**config.mk**
```make
export PLATFORM = ihp-sg13g2
export DESIGN_NAME = stopwatch_lap_recorder
export DESIGN_NICKNAME = d
export VERILOG_FILES = /design/src/rtl/stopwatch_pkg.sv /design/src/rtl/lap_ram.sv /design/src/rtl/stopwatch_lap_recorder.sv
export SDC_FILE = /design/constraint.sdc
export NUM_CORES = 1
export LEC_CHECK = 0
export BUFFER_PORTS_ARGS = -buffer_cell sg13g2_buf_2
export CAP_MARGIN = 20
export CORE_UTILIZATION = 30
export CTS_CLUSTER_SIZE = 8
export DETAILED_ROUTE_END_ITERATION = 16
export PLACE_DENSITY = 0.52
export SYNTH_ARGS = -nofsm -noshare
export SYNTH_HDL_FRONTEND = slang
export SYNTH_SLANG_ARGS = --single-unit
export TNS_END_PERCENT = 100
```
**constraint.sdc**
```tcl
create_clock -name clk -period 1.3 [get_ports clk]
set_input_delay 0.13 -clock clk [delete_from_list [all_inputs] [get_ports clk]]
set_output_delay 0.13 -clock clk [all_outputs]
set_load 0.005 [all_outputs]
```
**src/rtl/stopwatch_pkg.sv**
```systemverilog
// Shared definitions for the stopwatch lap recorder: state encoding and state type.
package stopwatch_pkg;

   typedef enum logic [1:0] {
      ST_IDLE  = 2'd0,
      ST_RUN   = 2'd1,
      ST_PAUSE = 2'd2
   } state_t;

endpackage

```
**src/rtl/lap_ram.sv**
```systemverilog
// Lap storage: one synchronous write port plus one registered read port that
// returns the old contents when reading the entry being written.
module lap_ram #(
   parameter int CNT_W  = 8,
   parameter int DEPTH  = 8,
   parameter int ADDR_W = $clog2(DEPTH)
) (
   input  logic              clk,
   input  logic              rst,
   input  logic              we,
   input  logic [ADDR_W-1:0] wr_addr,
   input  logic [CNT_W-1:0]  wr_data,
   input  logic              rd_en,
   input  logic [ADDR_W-1:0] rd_addr,
   input  logic              rd_zero,
   output logic [CNT_W-1:0]  rd_data
);

   logic [CNT_W-1:0] mem [DEPTH];
   logic [CNT_W-1:0] rd_data_q;
   logic [CNT_W-1:0] rd_data_d;

   always_ff @(posedge clk) begin
      if (we) begin
         mem[wr_addr] <= wr_data;
      end
   end

   // rd_zero masks entries that are not logically valid; the register holds otherwise.
   always_comb begin
      rd_data_d = rd_data_q;
      if (rd_en) begin
         rd_data_d = rd_zero ? '0 : mem[rd_addr];
      end
   end

   always_ff @(posedge clk or posedge rst) begin
      if (rst) begin
         rd_data_q <= '0;
      end else begin
         rd_data_q <= rd_data_d;
      end
   end

   assign rd_data = rd_data_q;

endmodule

```
**src/rtl/stopwatch_lap_recorder.sv**
```systemverilog
// Stopwatch with prescaled unit counter, IDLE/RUN/PAUSE control and a lap buffer
// with registered read port.
module stopwatch_lap_recorder
   import stopwatch_pkg::*;
#(
   parameter int CLK_DIV = 50_000_000,
   parameter int CNT_W   = 8,
   parameter int DEPTH   = 8,
   parameter int ADDR_W  = $clog2(DEPTH)
) (
   input  logic              clk,
   input  logic              rst,
   input  logic              start,
   input  logic              pause,
   input  logic              clear,
   input  logic              lap,
   input  logic              rd_en,
   input  logic [ADDR_W-1:0] rd_addr,
   output logic [CNT_W-1:0]  rd_data,
   output logic              rd_valid,
   output logic              tick,
   output logic [CNT_W-1:0]  unit_count,
   output logic [1:0]        state,
   output logic [ADDR_W:0]   lap_count,
   output logic              lap_full,
   output logic              lap_drop,
   output logic              overflow
);

   localparam int PW = $clog2(CLK_DIV);
   localparam logic [PW-1:0]   PRESC_LAST = PW'(CLK_DIV - 1);
   localparam logic [ADDR_W:0] LAPS_MAX   = (ADDR_W + 1)'(DEPTH);

   state_t            state_q, state_d;
   logic [PW-1:0]     presc_q, presc_d;
   logic [CNT_W-1:0]  unit_q, unit_d;
   logic [ADDR_W:0]   lap_count_q, lap_count_d;
   logic              lap_full_q, lap_full_d;
   logic              lap_drop_q, lap_drop_d;
   logic              overflow_q, overflow_d;
   logic              tick_q, tick_d;
   logic              rd_valid_q, rd_valid_d;
   logic              lap_we;
   logic              rd_zero;

   always_comb begin
      state_d     = state_q;
      presc_d     = presc_q;
      unit_d      = unit_q;
      lap_count_d = lap_count_q;
      lap_drop_d  = lap_drop_q;
      overflow_d  = overflow_q;
      tick_d      = 1'b0;
      lap_we      = 1'b0;
      rd_valid_d  = rd_en;

      if (clear) begin
         state_d     = ST_IDLE;
         presc_d     = '0;
         unit_d      = '0;
         lap_count_d = '0;
         lap_drop_d  = 1'b0;
         overflow_d  = 1'b0;
      end else begin
         case (state_q)
            ST_IDLE: begin
               presc_d = '0;
               unit_d  = '0;
               if (start) begin
                  state_d = ST_RUN;
               end
            end
            ST_RUN: begin
               if (presc_q == PRESC_LAST) begin
                  presc_d = '0;
                  tick_d  = 1'b1;
                  unit_d  = unit_q + CNT_W'(1);
                  if (&unit_q) begin
                     overflow_d = 1'b1;
                  end
               end else begin
                  presc_d = presc_q + PW'(1);
               end
               // The lap records unit_q, i.e. the value before any coincident tick.
               if (lap) begin
                  if (lap_count_q == LAPS_MAX) begin
                     lap_drop_d = 1'b1;
                  end else begin
                     lap_we      = 1'b1;
                     lap_count_d = lap_count_q + (ADDR_W + 1)'(1);
                  end
               end
               if (pause) begin
                  state_d = ST_PAUSE;
               end
            end
            ST_PAUSE: begin
               if (start) begin
                  state_d = ST_RUN;
               end
            end
            default: begin
               state_d = ST_IDLE;
            end
         endcase
      end

      lap_full_d = (lap_count_d == LAPS_MAX);
   end

   always_ff @(posedge clk or posedge rst) begin
      if (rst) begin
         state_q     <= ST_IDLE;
         presc_q     <= '0;
         unit_q      <= '0;
         lap_count_q <= '0;
         lap_full_q  <= 1'b0;
         lap_drop_q  <= 1'b0;
         overflow_q  <= 1'b0;
         tick_q      <= 1'b0;
         rd_valid_q  <= 1'b0;
      end else begin
         state_q     <= state_d;
         presc_q     <= presc_d;
         unit_q      <= unit_d;
         lap_count_q <= lap_count_d;
         lap_full_q  <= lap_full_d;
         lap_drop_q  <= lap_drop_d;
         overflow_q  <= overflow_d;
         tick_q      <= tick_d;
         rd_valid_q  <= rd_valid_d;
      end
   end

   // Entries at or beyond lap_count are stale after a clear and read back as zero.
   assign rd_zero = ({1'b0, rd_addr} >= lap_count_q);

   lap_ram #(
      .CNT_W  (CNT_W),
      .DEPTH  (DEPTH),
      .ADDR_W (ADDR_W)
   ) u_lap_ram (
      .clk     (clk),
      .rst     (rst),
      .we      (lap_we),
      .wr_addr (lap_count_q[ADDR_W-1:0]),
      .wr_data (unit_q),
      .rd_en   (rd_en),
      .rd_addr (rd_addr),
      .rd_zero (rd_zero),
      .rd_data (rd_data)
   );

   assign rd_valid   = rd_valid_q;
   assign tick       = tick_q;
   assign unit_count = unit_q;
   assign state      = state_q;
   assign lap_count  = lap_count_q;
   assign lap_full   = lap_full_q;
   assign lap_drop   = lap_drop_q;
   assign overflow   = overflow_q;

endmodule

```
==> summary.md, run 1 <==
| Metric | Value |
|---|---|
| Total area of sequential cells | `5730 µm²` |
| Dominant cell by count in the synthesized netlist | `dfrbpq_1` |
| Average detailed-routed wire length per instance | `27.0 µm` |
| Combinational fraction of design power | `2.4%` |
| Fin Clk Skew | `13.8 ps` |
| Routed wire length on Metal4 | `216 µm` |
| Row count | `49` |
| Via count of the first global-routing pass | `4748` |
| Via count | `4430` |
| Antenna violations before repair | `0` |
| First-pass GRT wire length | `31800 µm` |
| Reg power frac | `47.7%` |
| Timing endpoint of the critical path | `unit_count[2]$_DFFE_PP0P_` |
| Number of antenna repair diodes | `0` |
| Internal power | `0.00867 W` |
| Area taken by multi-input logic gates | `4520 µm²` |
| Clock insertion delay at the later pin of the skew report | `370 ps` |
| Global-route congestion overflow total | `0` |
| Final layout net count | `745` |
| Area of the placeable core | `35000 µm²` |
| Post-route cell area | `13700 µm²` |
| Ranking of synthesized cells by instance count | `dfrbpq_1 (117), mux2_1 (73), nand2_1 (35), o21ai_1 (33), nor2_1 (31)` |
| Number of violations of the max-capacitance limit | `0` |
| Peak ir drop on the vdd network | `0.00957 V` |
| Clock network fraction of design power | `49.8%` |
| Switching share of power | `15.4%` |
| Critical Path Start | `presc_q[6]$_DFFE_PP0P_` |
| Sort of element at the end of the critical path | `flip-flop` |
| Post-route DRC | `0` |
| Setup CP Type | `flip-flop to flip-flop` |
| Critical-path maximum fanout | `6` |
| Yosys reg bits | `117` |
| Total of fill cells in the finished design | `2145` |
| Starting DRT DRC Count | `185` |
| Clock-pin slew on the worst setup and hold paths | `20 ps` |
| RePlAce Congestion | `0.470` |
| Drt via density | `5.95` |
| Routed wire length on Metal3 | `8740 µm` |
| Clock tree buffer depth | `3` |
| Number of cells on the worst reg-to-reg path | `7` |
| Count of mapped cells out of synthesis | `528` |
| Synth area leaders | `dfrbpq_1 (53%), mux2_1 (12%), mux4_1 (5.7%)` |
| Worst reg2reg endpoint | `unit_count[2]$_DFFE_PP0P_` |
| Violated checks | `max-fanout violations` |
| Power per cell area | `748 nW/µm²` |
| Cell area after synthesis | `10800 µm²` |
| Die Area | `50400 µm²` |
| Max-fanout violation count | `1` |
| Detail Placement HPWL | `14300 µm` |
| Largest net degree at the start of global routing | `17` |
| Layout Area Growth over Synthesis | `27.3%` |
| Type of the most critical hold path | `primary input to flip-flop` |
| RSZ-0062 raised after global routing | `true` |
| Worst path required time | `1540 ps` |
| Metal2 Routed Length | `11100 µm` |
| Deepest level of the CTS H-tree | `5` |
| Static leakage | `1420 nW` |
| Clock sink total | `117` |
| Total number of yosys warnings | `1` |
| Number of routed nets with antenna violations | `0` |
| Switching component of the power | `0.00158 W` |
| Height of the die | `225 µm` |
| Area after DPL | `11900 µm²` |
| Die Wd | `225 µm` |
| Post-route fraction of the period consumed by the critical path | `95.4%` |
| Share of post-route cells with drive strength above 1 | `18.4%` |
| Total routing usage reported by global routing | `5.45%` |
| Count of boundary I/O pins | `37` |
| IO buf count | `36` |
| Setup slack on the worst flop-to-flop path | `60 ps` |
| Router iterations before antenna repair | `4` |
| Hold violation count in the final report | `0` |
| Sequential area share after synthesis | `53.2%` |
| Total Negative Setup Slacks | `0 ps` |
| Arrival time at the worst endpoint | `1480 ps` |
| Top Layer Used | `Metal4` |
| Cell count of the worst hold path | `3` |
| TritonCTS buffer count | `49` |
| Number of setup violations in the final report | `0` |
| Number of tap cells added at floorplan | `0` |
| Clock Tree Root | `buf_8` |
| Total power of the final layout | `0.0103 W` |
| Distinct cell type count of the synthesized netlist | `33` |
| Critical R2R Launch | `presc_q[6]$_DFFE_PP0P_` |
| CTS tree | `built` |
| Post-route minimum period | `1240 ps` |
| Avg Inst Size Synth | `20.4 µm²` |
| Achievable Freq | `0.806 GHz` |
| Prevailing post-synth register cell | `dfrbpq_1` |
| Startpoint class of the critical path | `flip-flop` |
| Portion of synthesized cell area occupied by the leading cell type | `53.2%` |
| Result of the run | `finished with violations` |
| Starting Density | `30.8%` |
| Headroom to the max-slew limit | `88.4%` |
| Transition time of the tightest slew-check pin | `290 ps` |
| Final Routed Wirelength | `20100 µm` |
| Cell type with the highest aggregate area in the netlist | `dfrbpq_1` |
| Max Slew Vio Count | `0` |
==> worst max-delay path, cell delays in order, from the launching register on <==
cell and delay, ps:
dfrbpq_1 180, nand4_1 160, nor4_2 210, nand4_1 160, buf_4 130, buf_4 80
or4_1 150, nand3_1 40
==> cells in the final DEF (no fill, tap or decap), drive strengths merged <==
cell         Yosys  layout
buf             46     183
dfrbpq         117     117
mux2            73      73
tiehi            1      64
nand2           35      35
o21ai           33      33
nor2            31      31
nand3           29      29
inv             16      27
nand4           16      16
mux4            16      16
nand2b          16      16
a21o            14      14
nor2b           13      13
nor4            13      13
a21oi           12      12
a22oi            9       9
and2             9       9
xor2             6       6
nor3             6       6
dlygate4sd3      0       5
or4              4       4
nand3b           3       3
and4             3       3
or2              2       2
and3             2       2
or3              2       2
xnor2            1       1
==> repair_timing <==
| action | CTS | global route |
|---|---|---|
| setup buffers | 0 | 6 |
| endpoints found under the setup margin | 0 | 69 |
| resized for setup | 0 | 21 |
| endpoints found under the hold margin | 4 | 0 |
| hold buffers | 5 | 0 |
==> cell type report <==
type,instances,area share [%]
flip-flops and latches,117,41.8
multi-input cells,348,32.9
clock buffers,49,11.0
repair buffers,139,9.84
tie cells,64,3.39
inverters,16,0.635
clock inverters,11,0.437
==> per-layer routing <==
layer | track usage, % | vias up
Metal5 | 0 | -
Metal4 | 0 | 0
Metal3 | 8.79 | 52
Metal2 | 13.5 | 2023
Metal1 | - | 2355
==> how the worst min path moves through the flow <==
stage,endpoint,slack [ps],from
after floorplan,rd_valid$_DFF_PP0_,160,rd_en
after global placement,lap_drop$_DFFE_PP0P_,280,lap_drop$_DFFE_PP0P_
after detailed placement,lap_drop$_DFFE_PP0P_,290,lap_drop$_DFFE_PP0P_
after CTS,lap_full$_DFF_PP0_,20,clear
after global routing,lap_full$_DFF_PP0_,30,clear
final,lap_full$_DFF_PP0_,50,clear
==> metrics by stage <==
step / instances / hold WS, ps / util, % / worst slack (ps)
6_report: 744 / 51.0 / 39.2 / 60.0
5_1_grt: 744 / 29.1 / 39.2 / -30.7
4_1_cts: 738 / 21.4 / 38.7 / 29.1
3_5_place_dp: 673 / 294 / 34.0 / 46.1
3_3_place_gp: 673 / 285 / 34.0 / 46.2
2_1_floorplan: 591 / 162 / - / 34.2
==> registers in the layout (all words and copies together), names as in the netlist <==
register and flops:
tick 1, overflow 1, state 2, u_lap_ram.rd_data 8
lap_count 4, unit_count 8, lap_full 1, rd_valid 1
presc_q 26, u_lap_ram.mem 64, lap_drop 1
==> power groups by stage <==
stage	sequential [W]	combinational [W]	clock, W
3_5_place_dp	0.00493	0.000238	0
2_1_floorplan	0.00493	0.000169	0
4_1_cts	0.00489	0.000248	0.00517
5_1_grt	0.00489	0.000274	0.00538
3_3_place_gp	0.00493	0.000237	0
6_report	0.00489	0.000250	0.00511
==> logic make-up (layout without fill, tap and decap cells) <==
family,Yosys count,count (layout),share of synthesized area [%]
XOR/XNOR,7,7,0.943
buffers and inverters,62,215,5.47
AO/OA/AOI/OAI,68,68,6.35
flip-flops,117,117,53.2
multiplexers,89,89,18.0
AND/OR/NAND/NOR,184,184,16.0
other,1,64,0.0674
No activity file was read; power rests on OpenSTA's default activity.
==> run 2, diff against run 1 <==
--- a/config.mk
+++ b/config.mk
@@ -5,6 +5,7 @@
 export SDC_FILE = /design/constraint.sdc
 export NUM_CORES = 1
 export LEC_CHECK = 0
+export ABC_AREA = 1
 export BUFFER_PORTS_ARGS = -buffer_cell sg13g2_buf_2
 export CAP_MARGIN = 20
 export CORE_UTILIZATION = 30
==> run 2 against run 1 <==
The run ends with max-fanout violations, negative setup slack unresolved; worst setup slack worse by 160 ps; highest routed layer unchanged; die area is 4.8% lower; fmax is 11% lower.
==> summary.md, run 2 <==
| Metric | Value |
|---|---|
| Switching component of the power | `0.00174 W (+10%)` |
| Arrival time at the worst endpoint | `1640 ps (+160 ps)` |
| Number of violations of the max-capacitance limit | `0 (unchanged)` |
| Die Wd | `219 µm (-2.4%)` |
| Post-layout instance count excluding filler cells | `943 (+27%)` |
| Avg Inst Size Synth | `15.4 µm² (-24%)` |
| Antenna violations before repair | `0 (unchanged)` |
| Row count | `48 (-2.0%)` |
| Sequential area share after synthesis | `56.4% (+3.2 points)` |
| Via count of the first global-routing pass | `5279 (+11%)` |
| Number of cells on the worst reg-to-reg path | `14 (+7)` |
| Achievable Freq | `0.715 GHz (-11%)` |
| Switching share of power | `16.5% (+1.1 points)` |
| Via count | `5037 (+14%)` |
| Combinational fraction of design power | `3.9% (+1.5 points)` |
| TritonCTS buffer count | `49 (unchanged)` |
| Post-route minimum period | `1400 ps (+159 ps)` |
| Transition time of the tightest slew-check pin | `271 ps (-19.0 ps)` |
| RePlAce Congestion | `0.475 (+1.0%)` |
| Setup CP Type | `flip-flop to flip-flop` |
| Average detailed-routed wire length per instance | `22.5 µm (-17%)` |
| Largest net degree at the start of global routing | `17 (unchanged)` |
| RSZ-0062 raised after global routing | `true` |
| Peak ir drop on the vdd network | `0.0167 V (+74%)` |
| Count of boundary I/O pins | `37 (unchanged)` |
| Critical R2R Launch | `presc_q[4]$_DFFE_PP0P_` |
| Number of antenna repair diodes | `0 (unchanged)` |
| Fin Clk Skew | `5.73 ps (-8.06 ps)` |
| Register with the most flip-flops | `u_lap_ram.mem` |
| Critical Path Start | `presc_q[4]$_DFFE_PP0P_` |
| GR Metal3 Demand/Resource | `10.4% (+1.6 points)` |
| Number of setup violations in the final report | `15 (+15)` |
| Metal2 Resource Use GR | `14.2% (+0.68 points)` |
| Yosys reg bits | `117 (unchanged)` |
| Startpoint class of the critical path | `flip-flop` |
| Static leakage | `1290 nW (-9.3%)` |
| CTS tree | `built` |
| Violated checks | `max-fanout violations, negative setup slack` |
| Global-route congestion overflow total | `0 (unchanged)` |
| Area of the placeable core | `33300 µm² (-5.0%)` |
| Total of fill cells in the finished design | `2111 (-1.6%)` |
| Metal2 Routed Length | `11200 µm (+0.47%)` |
| Highest cell delay on the worst timing path | `180 ps (-30 ps)` |
| Starting Density | `30.6% (-0.21 points)` |
| DP Cell Count | `861 (+28%)` |
| Clock insertion delay at the later pin of the skew report | `370 ps (about the same)` |
| Most used routing layer in global routing | `Metal2` |
| Registers with the most flip-flops | `u_lap_ram.mem (64), presc_q (26)` |
| Clock tree buffer depth | `3 (unchanged)` |
| Cell count of the worst hold path | `4 (+1)` |
| Router iterations before antenna repair | `4 (unchanged)` |
| Total routing usage reported by global routing | `6.05% (+0.60 points)` |
| Number of tap cells added at floorplan | `0 (unchanged)` |
| Worst hold margin | `20.4 ps (-30.6 ps)` |
| Critical-path maximum fanout | `4 (-2)` |
| Clock-pin slew on the worst setup and hold paths | `20 ps (about the same)` |
| Starting DRT DRC Count | `149 (-19%)` |
| Total number of yosys warnings | `1 (unchanged)` |
| Result of the run | `finished with violations` |
| Max-fanout violation count | `1 (unchanged)` |
| Routed wire length on Metal4 | `161 µm (-25%)` |
| Fin worst setup slack | `-98.9 ps (-159 ps)` |
| Drt via density | `5.34 (-10%)` |
| Highest-delay cell along the critical path | `dfrbpq_2` |
| Share of post-route cells with drive strength above 1 | `19.5% (+1.1 points)` |
| Post-route fraction of the period consumed by the critical path | `108% (+12 points)` |
| Sort of element at the end of the critical path | `flip-flop` |
| Height of the die | `219 µm (-2.4%)` |
| Type of the most critical hold path | `primary input to flip-flop` |
| Detail Placement HPWL | `15700 µm (+9.9%)` |
| Distinct cell type count of the synthesized netlist | `27 (-18%)` |
| Hold violation count in the final report | `0 (unchanged)` |
| Cell type with the highest aggregate area in the netlist | `dfrbpq_1` |
| Timing endpoint of the critical path | `presc_q[15]$_DFFE_PP0P_` |
| Sequence of cells on the critical path | `nand2_2 -> nor2b_2 -> nand3_1 -> nor3_2 -> nand4_1 -> buf_2 -> buf_2 -> nor2_2 -> inv_2 -> nor2_2 -> inv_2 -> nand2_2 -> nand3_1 -> o21ai_1` |
| Max Slew Vio Count | `0 (unchanged)` |
| Final Routed Wirelength | `21200 µm (+5.6%)` |
| Core occupancy in the finished layout | `41.5% (+2.4 points)` |
| Number of routed nets with antenna violations | `0 (unchanged)` |
| Reg power frac | `47.5% (-0.2 points)` |
| Worst path required time | `1540 ps (about the same)` |
| Flip-flop count of the largest register after layout | `64 (unchanged)` |
| Post-route DRC | `0 (unchanged)` |
| Headroom to the max-slew limit | `89.2% (+0.76 points)` |
| Routed wire length on Metal3 | `9870 µm (+13%)` |
| Clock Tree Root | `buf_8` |
| Total power of the final layout | `0.0105 W (+2.7%)` |
| First-pass GRT wire length | `33300 µm (+4.6%)` |
| Metal4 Resource Use GR | `0% (unchanged)` |
| Cell area after synthesis | `10200 µm² (-5.7%)` |
| Synth area leaders | `dfrbpq_1 (56%), o21ai_1 (10%), nand2_1 (7.9%)` |
| Power per cell area | `762 nW/µm² (+1.9%)` |
| Clock network fraction of design power | `48.7% (-1.1 points)` |
| Prevailing post-synth register cell | `dfrbpq_1` |
| IO buf count | `36 (unchanged)` |
| Setup slack on the worst flop-to-flop path | `-100 ps (-160 ps)` |
| Worst reg2reg endpoint | `presc_q[15]$_DFFE_PP0P_` |
| Portion of synthesized cell area occupied by the leading cell type | `56.4% (+3.2 points)` |
| Deepest level of the CTS H-tree | `5 (unchanged)` |
| Clock sink total | `117 (unchanged)` |
| Die Area | `48000 µm² (-4.8%)` |
| Ranking of synthesized cells by instance count | `dfrbpq_1 (117), o21ai_1 (117), nand2_1 (111), inv_1 (78), a21oi_1 (48)` |
| Commonest non-fill, non-tap cell in the layout | `o21ai_1` |
| Highest-count cells in the layout ignoring fill and taps | `o21ai_1 (117), dfrbpq_1 (114), buf_1 (110), nand2_1 (96), inv_1 (83)` |
| Count of mapped cells out of synthesis | `659 (+25%)` |
| Internal power | `0.00879 W (+1.4%)` |
| Final layout net count | `943 (+27%)` |
| Layout Area Growth over Synthesis | `36.0%` |
==> run 2: cell types whose count changed after synthesis, moves of 21 or more <==
cell	delta
inv_1	+62
mux2_1	-73
nand2b_1	+21
o21ai_1	+84
nand2_1	+76
a21oi_1	+36
==> run 2: cell families after synthesis <==
group / share of synthesized area, %
AOI/OAI and AO/OA: 15.4
and+or+nand+nor: 21.4
DFF: 56.4
buffers and inverters: 6.60
other: 0.0714
xor gates and xnor gates: 0.143
==> run 2: how the worst min path moves through the flow <==
stage	startpoint	endpoint	slack [ps]
2_1_floorplan	rd_en	rd_valid$_DFF_PP0_	160
3_3_place_gp	rd_en	rd_valid$_DFF_PP0_	240
3_5_place_dp	rd_en	rd_valid$_DFF_PP0_	240
4_1_cts	lap	lap_count[0]$_DFF_PP0_	20
5_1_grt	clear	state[1]$_DFFE_PP0P_	20
6_report	clear	state[1]$_DFFE_PP0P_	20
==> run 2: power by group through the flow <==
| stage | clock, W | combinational (W) | sequential (W) |
|---|---|---|---|
| finish | 0.00512 | 0.000409 | 0.00500 |
| global route | 0.00538 | 0.000464 | 0.00500 |
| detailed placement | 0 | 0.000373 | 0.00503 |
| CTS | 0.00519 | 0.000398 | 0.00500 |
| global placement | 0 | 0.000371 | 0.00503 |
| floorplan | 0 | 0.000214 | 0.00503 |
==> run 2: what timing repair did <==
item                                    in CTS  in global routing
resized for setup                           18                 33
hold buffers                                 4                  0
setup buffers                               14                 10
pin swaps                                    9                  8
hold endpoints to repair                     3                  0
endpoints found under the setup margin      20                 71
==> run 2: worst max-delay path: cells and delay by family, from the launching register on <==
family | cells | cell delay (ps)
buffers and inverters | 4 | 280
and+or+nand+nor | 9 | 760
AOI/OAI and AO/OA | 1 | 50
DFF | 1 | 180
==> run 2: through the flow <==
step / instance area (µm²) / TNS, ps / setup slack [ps]
after floorplan: 10700 / -232 / -79.5
after global placement: 11800 / -791 / -93.1
after detailed placement: 11800 / -1420 / -152
after CTS: 13700 / -800 / -87.8
after global routing: 13800 / -3160 / -222
final: 13800 / -797 / -98.9
==> run 2: routing by layer <==
metal	up-vias	part of all wire, %
Metal5	-	0
Metal3	34	47
Metal4	0	0.76
Metal2	2225	53
Metal1	2778	-
==> run 2: layout make-up <==
class	instances	area (µm²)	area share, %
Clock buffer	50	1510	10.9
Clock inverter	11	59.9	0.433
Inverter	80	454	3.28
Multi-Input combinational cell	432	3920	28.4
Sequential cell	117	5740	41.5
Tie cell	64	464	3.36
Timing Repair Buffer	189	1670	12.1
==> run 3, diff against run 2 <==
--- a/config.mk
+++ b/config.mk
@@ -5,13 +5,13 @@
 export SDC_FILE = /design/constraint.sdc
 export NUM_CORES = 1
 export LEC_CHECK = 0
-export ABC_AREA = 1
 export BUFFER_PORTS_ARGS = -buffer_cell sg13g2_buf_2
 export CAP_MARGIN = 20
 export CORE_UTILIZATION = 30
 export CTS_CLUSTER_SIZE = 8
 export DETAILED_ROUTE_END_ITERATION = 16
 export PLACE_DENSITY = 0.52
+export SKIP_CTS_REPAIR_TIMING = 1
 export SYNTH_ARGS = -nofsm -noshare
 export SYNTH_HDL_FRONTEND = slang
 export SYNTH_SLANG_ARGS = --single-unit
==> run 3 against run 2 <==
The flow finishes with violations (max-fanout violations); global-route usage is 0.60 points lower; fmax rose by 12%; flip-flop and latch count unchanged; largest power group unchanged.
==> summary.md, run 3 (synthesis results as in run 1) <==
| Metric | Value |
|---|---|
| Post-route DRC | `0 (unchanged)` |
| Achievable Freq | `0.800 GHz (+12%)` |
| Total routing usage reported by global routing | `5.44% (-0.60 points)` |
| Clock tree buffer depth | `3 (unchanged)` |
| Antenna violations before repair | `0 (unchanged)` |
| Setup slack on the worst flop-to-flop path | `50 ps (+150 ps)` |
| Sort of element at the end of the critical path | `flip-flop` |
| Final Routed Wirelength | `20100 µm (-5.3%)` |
| Register with the most flip-flops | `u_lap_ram.mem` |
| Arrival time at the worst endpoint | `1490 ps (-150 ps)` |
| Largest net degree at the start of global routing | `17 (unchanged)` |
| Routed wire length on Metal4 | `315 µm (+96%)` |
| Starting Density | `30.8% (+0.21 points)` |
| Number of tap cells added at floorplan | `0 (unchanged)` |
| Violated checks | `max-fanout violations` |
| Fin Clk Skew | `17.6 ps (+11.9 ps)` |
| Hold endpoint | `lap_full$_DFF_PP0_` |
| Die Wd | `225 µm (+2.5%)` |
| Result of the run | `finished with violations` |
| Total Negative Setup Slacks | `0 ps (+797 ps)` |
| Startpoint class of the critical path | `flip-flop` |
| Pre-CTS setup slack | `46.1 ps (+198 ps)` |
| Layout Area Growth over Synthesis | `27.3%` |
| CTS tree | `built` |
| Number of cells on the worst reg-to-reg path | `7 (-7)` |
| Share of post-route cells with drive strength above 1 | `18.4% (-1.1 points)` |
| Highest cell delay on the worst timing path | `220 ps (+40 ps)` |
| Static leakage | `1420 nW (+10%)` |
| Critical-path maximum fanout | `6 (+2)` |
| Worst path required time | `1540 ps (about the same)` |
| Peak ir drop on the vdd network | `0.00953 V (-43%)` |
| Critical R2R Launch | `presc_q[6]$_DFFE_PP0P_` |
| Count of boundary I/O pins | `37 (unchanged)` |
| Flip-flop count of the largest register after layout | `64 (unchanged)` |
| Headroom to the max-slew limit | `88.5% (-0.72 points)` |
| Number of routed nets with antenna violations | `0 (unchanged)` |
| Final layout net count | `745 (-21%)` |
| Power per cell area | `747 nW/µm² (-1.9%)` |
| Clock insertion delay at the later pin of the skew report | `370 ps (about the same)` |
| Sequence of cells on the critical path | `nand4_1 -> nor4_2 -> nand4_1 -> buf_4 -> buf_4 -> or4_1 -> nand3_1` |
| Commonest non-fill, non-tap cell in the layout | `dfrbpq_1` |
| RSZ-0062 raised after global routing | `true` |
| Die Area | `50400 µm² (+5.0%)` |
| Via count of the first global-routing pass | `4734 (-10%)` |
| Cell count of the worst hold path | `3 (-1)` |
| Hold Crit Start | `clear` |
| Number of violations of the max-capacitance limit | `0 (unchanged)` |
| TritonCTS buffer count | `49 (unchanged)` |
| Deepest level of the CTS H-tree | `5 (unchanged)` |
| Hold violation count in the final report | `0 (unchanged)` |
| Area of the placeable core | `35000 µm² (+5.3%)` |
| Clock sink total | `117 (unchanged)` |
| Row count | `49 (+2.1%)` |
| Registers with the most flip-flops | `u_lap_ram.mem (64), presc_q (26)` |
| Number of setup violations in the final report | `0 (-15)` |
| Detail Placement HPWL | `14300 µm (-9.0%)` |
| Number of antenna repair diodes | `0 (unchanged)` |
| Via count | `4438 (-12%)` |
| RePlAce Congestion | `0.470 (-0.99%)` |
| Global-route congestion overflow total | `0 (unchanged)` |
| Post-route minimum period | `1250 ps (-148 ps)` |
| Crit path max-delay family | `simple AND/OR/NAND/NOR gates` |
| Post-route fraction of the period consumed by the critical path | `96.2% (-11 points)` |
| Highest-count cells in the layout ignoring fill and taps | `dfrbpq_1 (116), mux2_1 (73), buf_1 (64), tiehi (64), buf_2 (54)` |
| Max Slew Vio Count | `0 (unchanged)` |
| Setup CP Type | `flip-flop to flip-flop` |
| Fin worst setup slack | `49.4 ps (+148 ps)` |
| Router iterations before antenna repair | `4 (unchanged)` |
| Number of buffers and inverters on the critical path | `2 (-2)` |
| First-pass GRT wire length | `31800 µm (-4.5%)` |
| Worst reg2reg endpoint | `unit_count[2]$_DFFE_PP0P_` |
| Starting DRT DRC Count | `211 (+42%)` |
| Type of the most critical hold path | `primary input to flip-flop` |
| Max-fanout violation count | `1 (unchanged)` |
| Metal2 Routed Length | `11000 µm (-1.3%)` |
| Height of the die | `225 µm (+2.5%)` |
| IO buf count | `36 (unchanged)` |
| Highest-delay cell along the critical path | `nor4_2` |
| Clock Tree Root | `buf_8` |
| Transition time of the tightest slew-check pin | `289 ps (+18.2 ps)` |
| Routed wire length on Metal3 | `8740 µm (-11%)` |
| Drt via density | `5.97 (+12%)` |
| Clock-pin slew on the worst setup and hold paths | `20 ps (about the same)` |
| Average detailed-routed wire length per instance | `27.0 µm (+20%)` |
## run 3: where the power goes
group | switching, W | internal [W] | total (W)
Sequential | 0.00000526 | 0.00489 | 0.00489
Clock | 0.00144 | 0.00366 | 0.00511
Combinational | 0.000128 | 0.000122 | 0.000250
Total | 0.00158 | 0.00867 | 0.0103
## run 3: worst max-delay path by stage
stage,from,end,slack (ps),depth (start not counted)
after floorplan,rst,lap_count[0]$_DFF_PP0_,30,1
after global placement,presc_q[12]$_DFFE_PP0P_,presc_q[23]$_DFFE_PP0P_,50,7
after detailed placement,presc_q[12]$_DFFE_PP0P_,presc_q[25]$_DFFE_PP0P_,50,7
after CTS,presc_q[12]$_DFFE_PP0P_,presc_q[21]$_DFFE_PP0P_,30,7
after global routing,presc_q[3]$_DFFE_PP0P_,unit_count[1]$_DFFE_PP0P_,-30,7
final,presc_q[6]$_DFFE_PP0P_,unit_count[2]$_DFFE_PP0P_,50,7
## run 3: worst reg2reg max path: stages (launching register included)
cell and delay (ps):
dfrbpq_1 180, nand4_1 160, nor4_2 220, nand4_1 160, buf_4 130, buf_4 80
or4_1 150, nand3_1 50
## run 3: metal layers
metal,vias up,global-route usage [%],part of all wire [%]
Metal1,2354,-,-
Metal2,2019,13.5,55
Metal3,65,8.79,43
Metal4,0,0,1.6
Metal5,-,0,0
## run 3: layout make-up
type | instances | area (µm²)
multi-input combinational | 348 | 4520
tie | 64 | 464
timing repair buffer | 139 | 1350
inverter | 16 | 87.1
clock buffer | 49 | 1500
clock inverter | 11 | 59.9
sequential | 117 | 5730
fill | 2148 | 21300
## run 3: stage by stage
| step | power [W] | utilization [%] | std cells | area [µm²] | hold WS, ps |
|---|---|---|---|---|---|
| after floorplan | 0.00510 | - | 591 | 11200 | 162 |
| after global placement | 0.00517 | 34.0 | 673 | 11900 | 285 |
| after detailed placement | 0.00517 | 34.0 | 673 | 11900 | 294 |
| after CTS | 0.0103 | 38.4 | 733 | 13500 | -59.3 |
| after global routing | 0.0105 | 39.2 | 744 | 13700 | 29.1 |
| final | 0.0103 | 39.2 | 744 | 13700 | 52.0 |
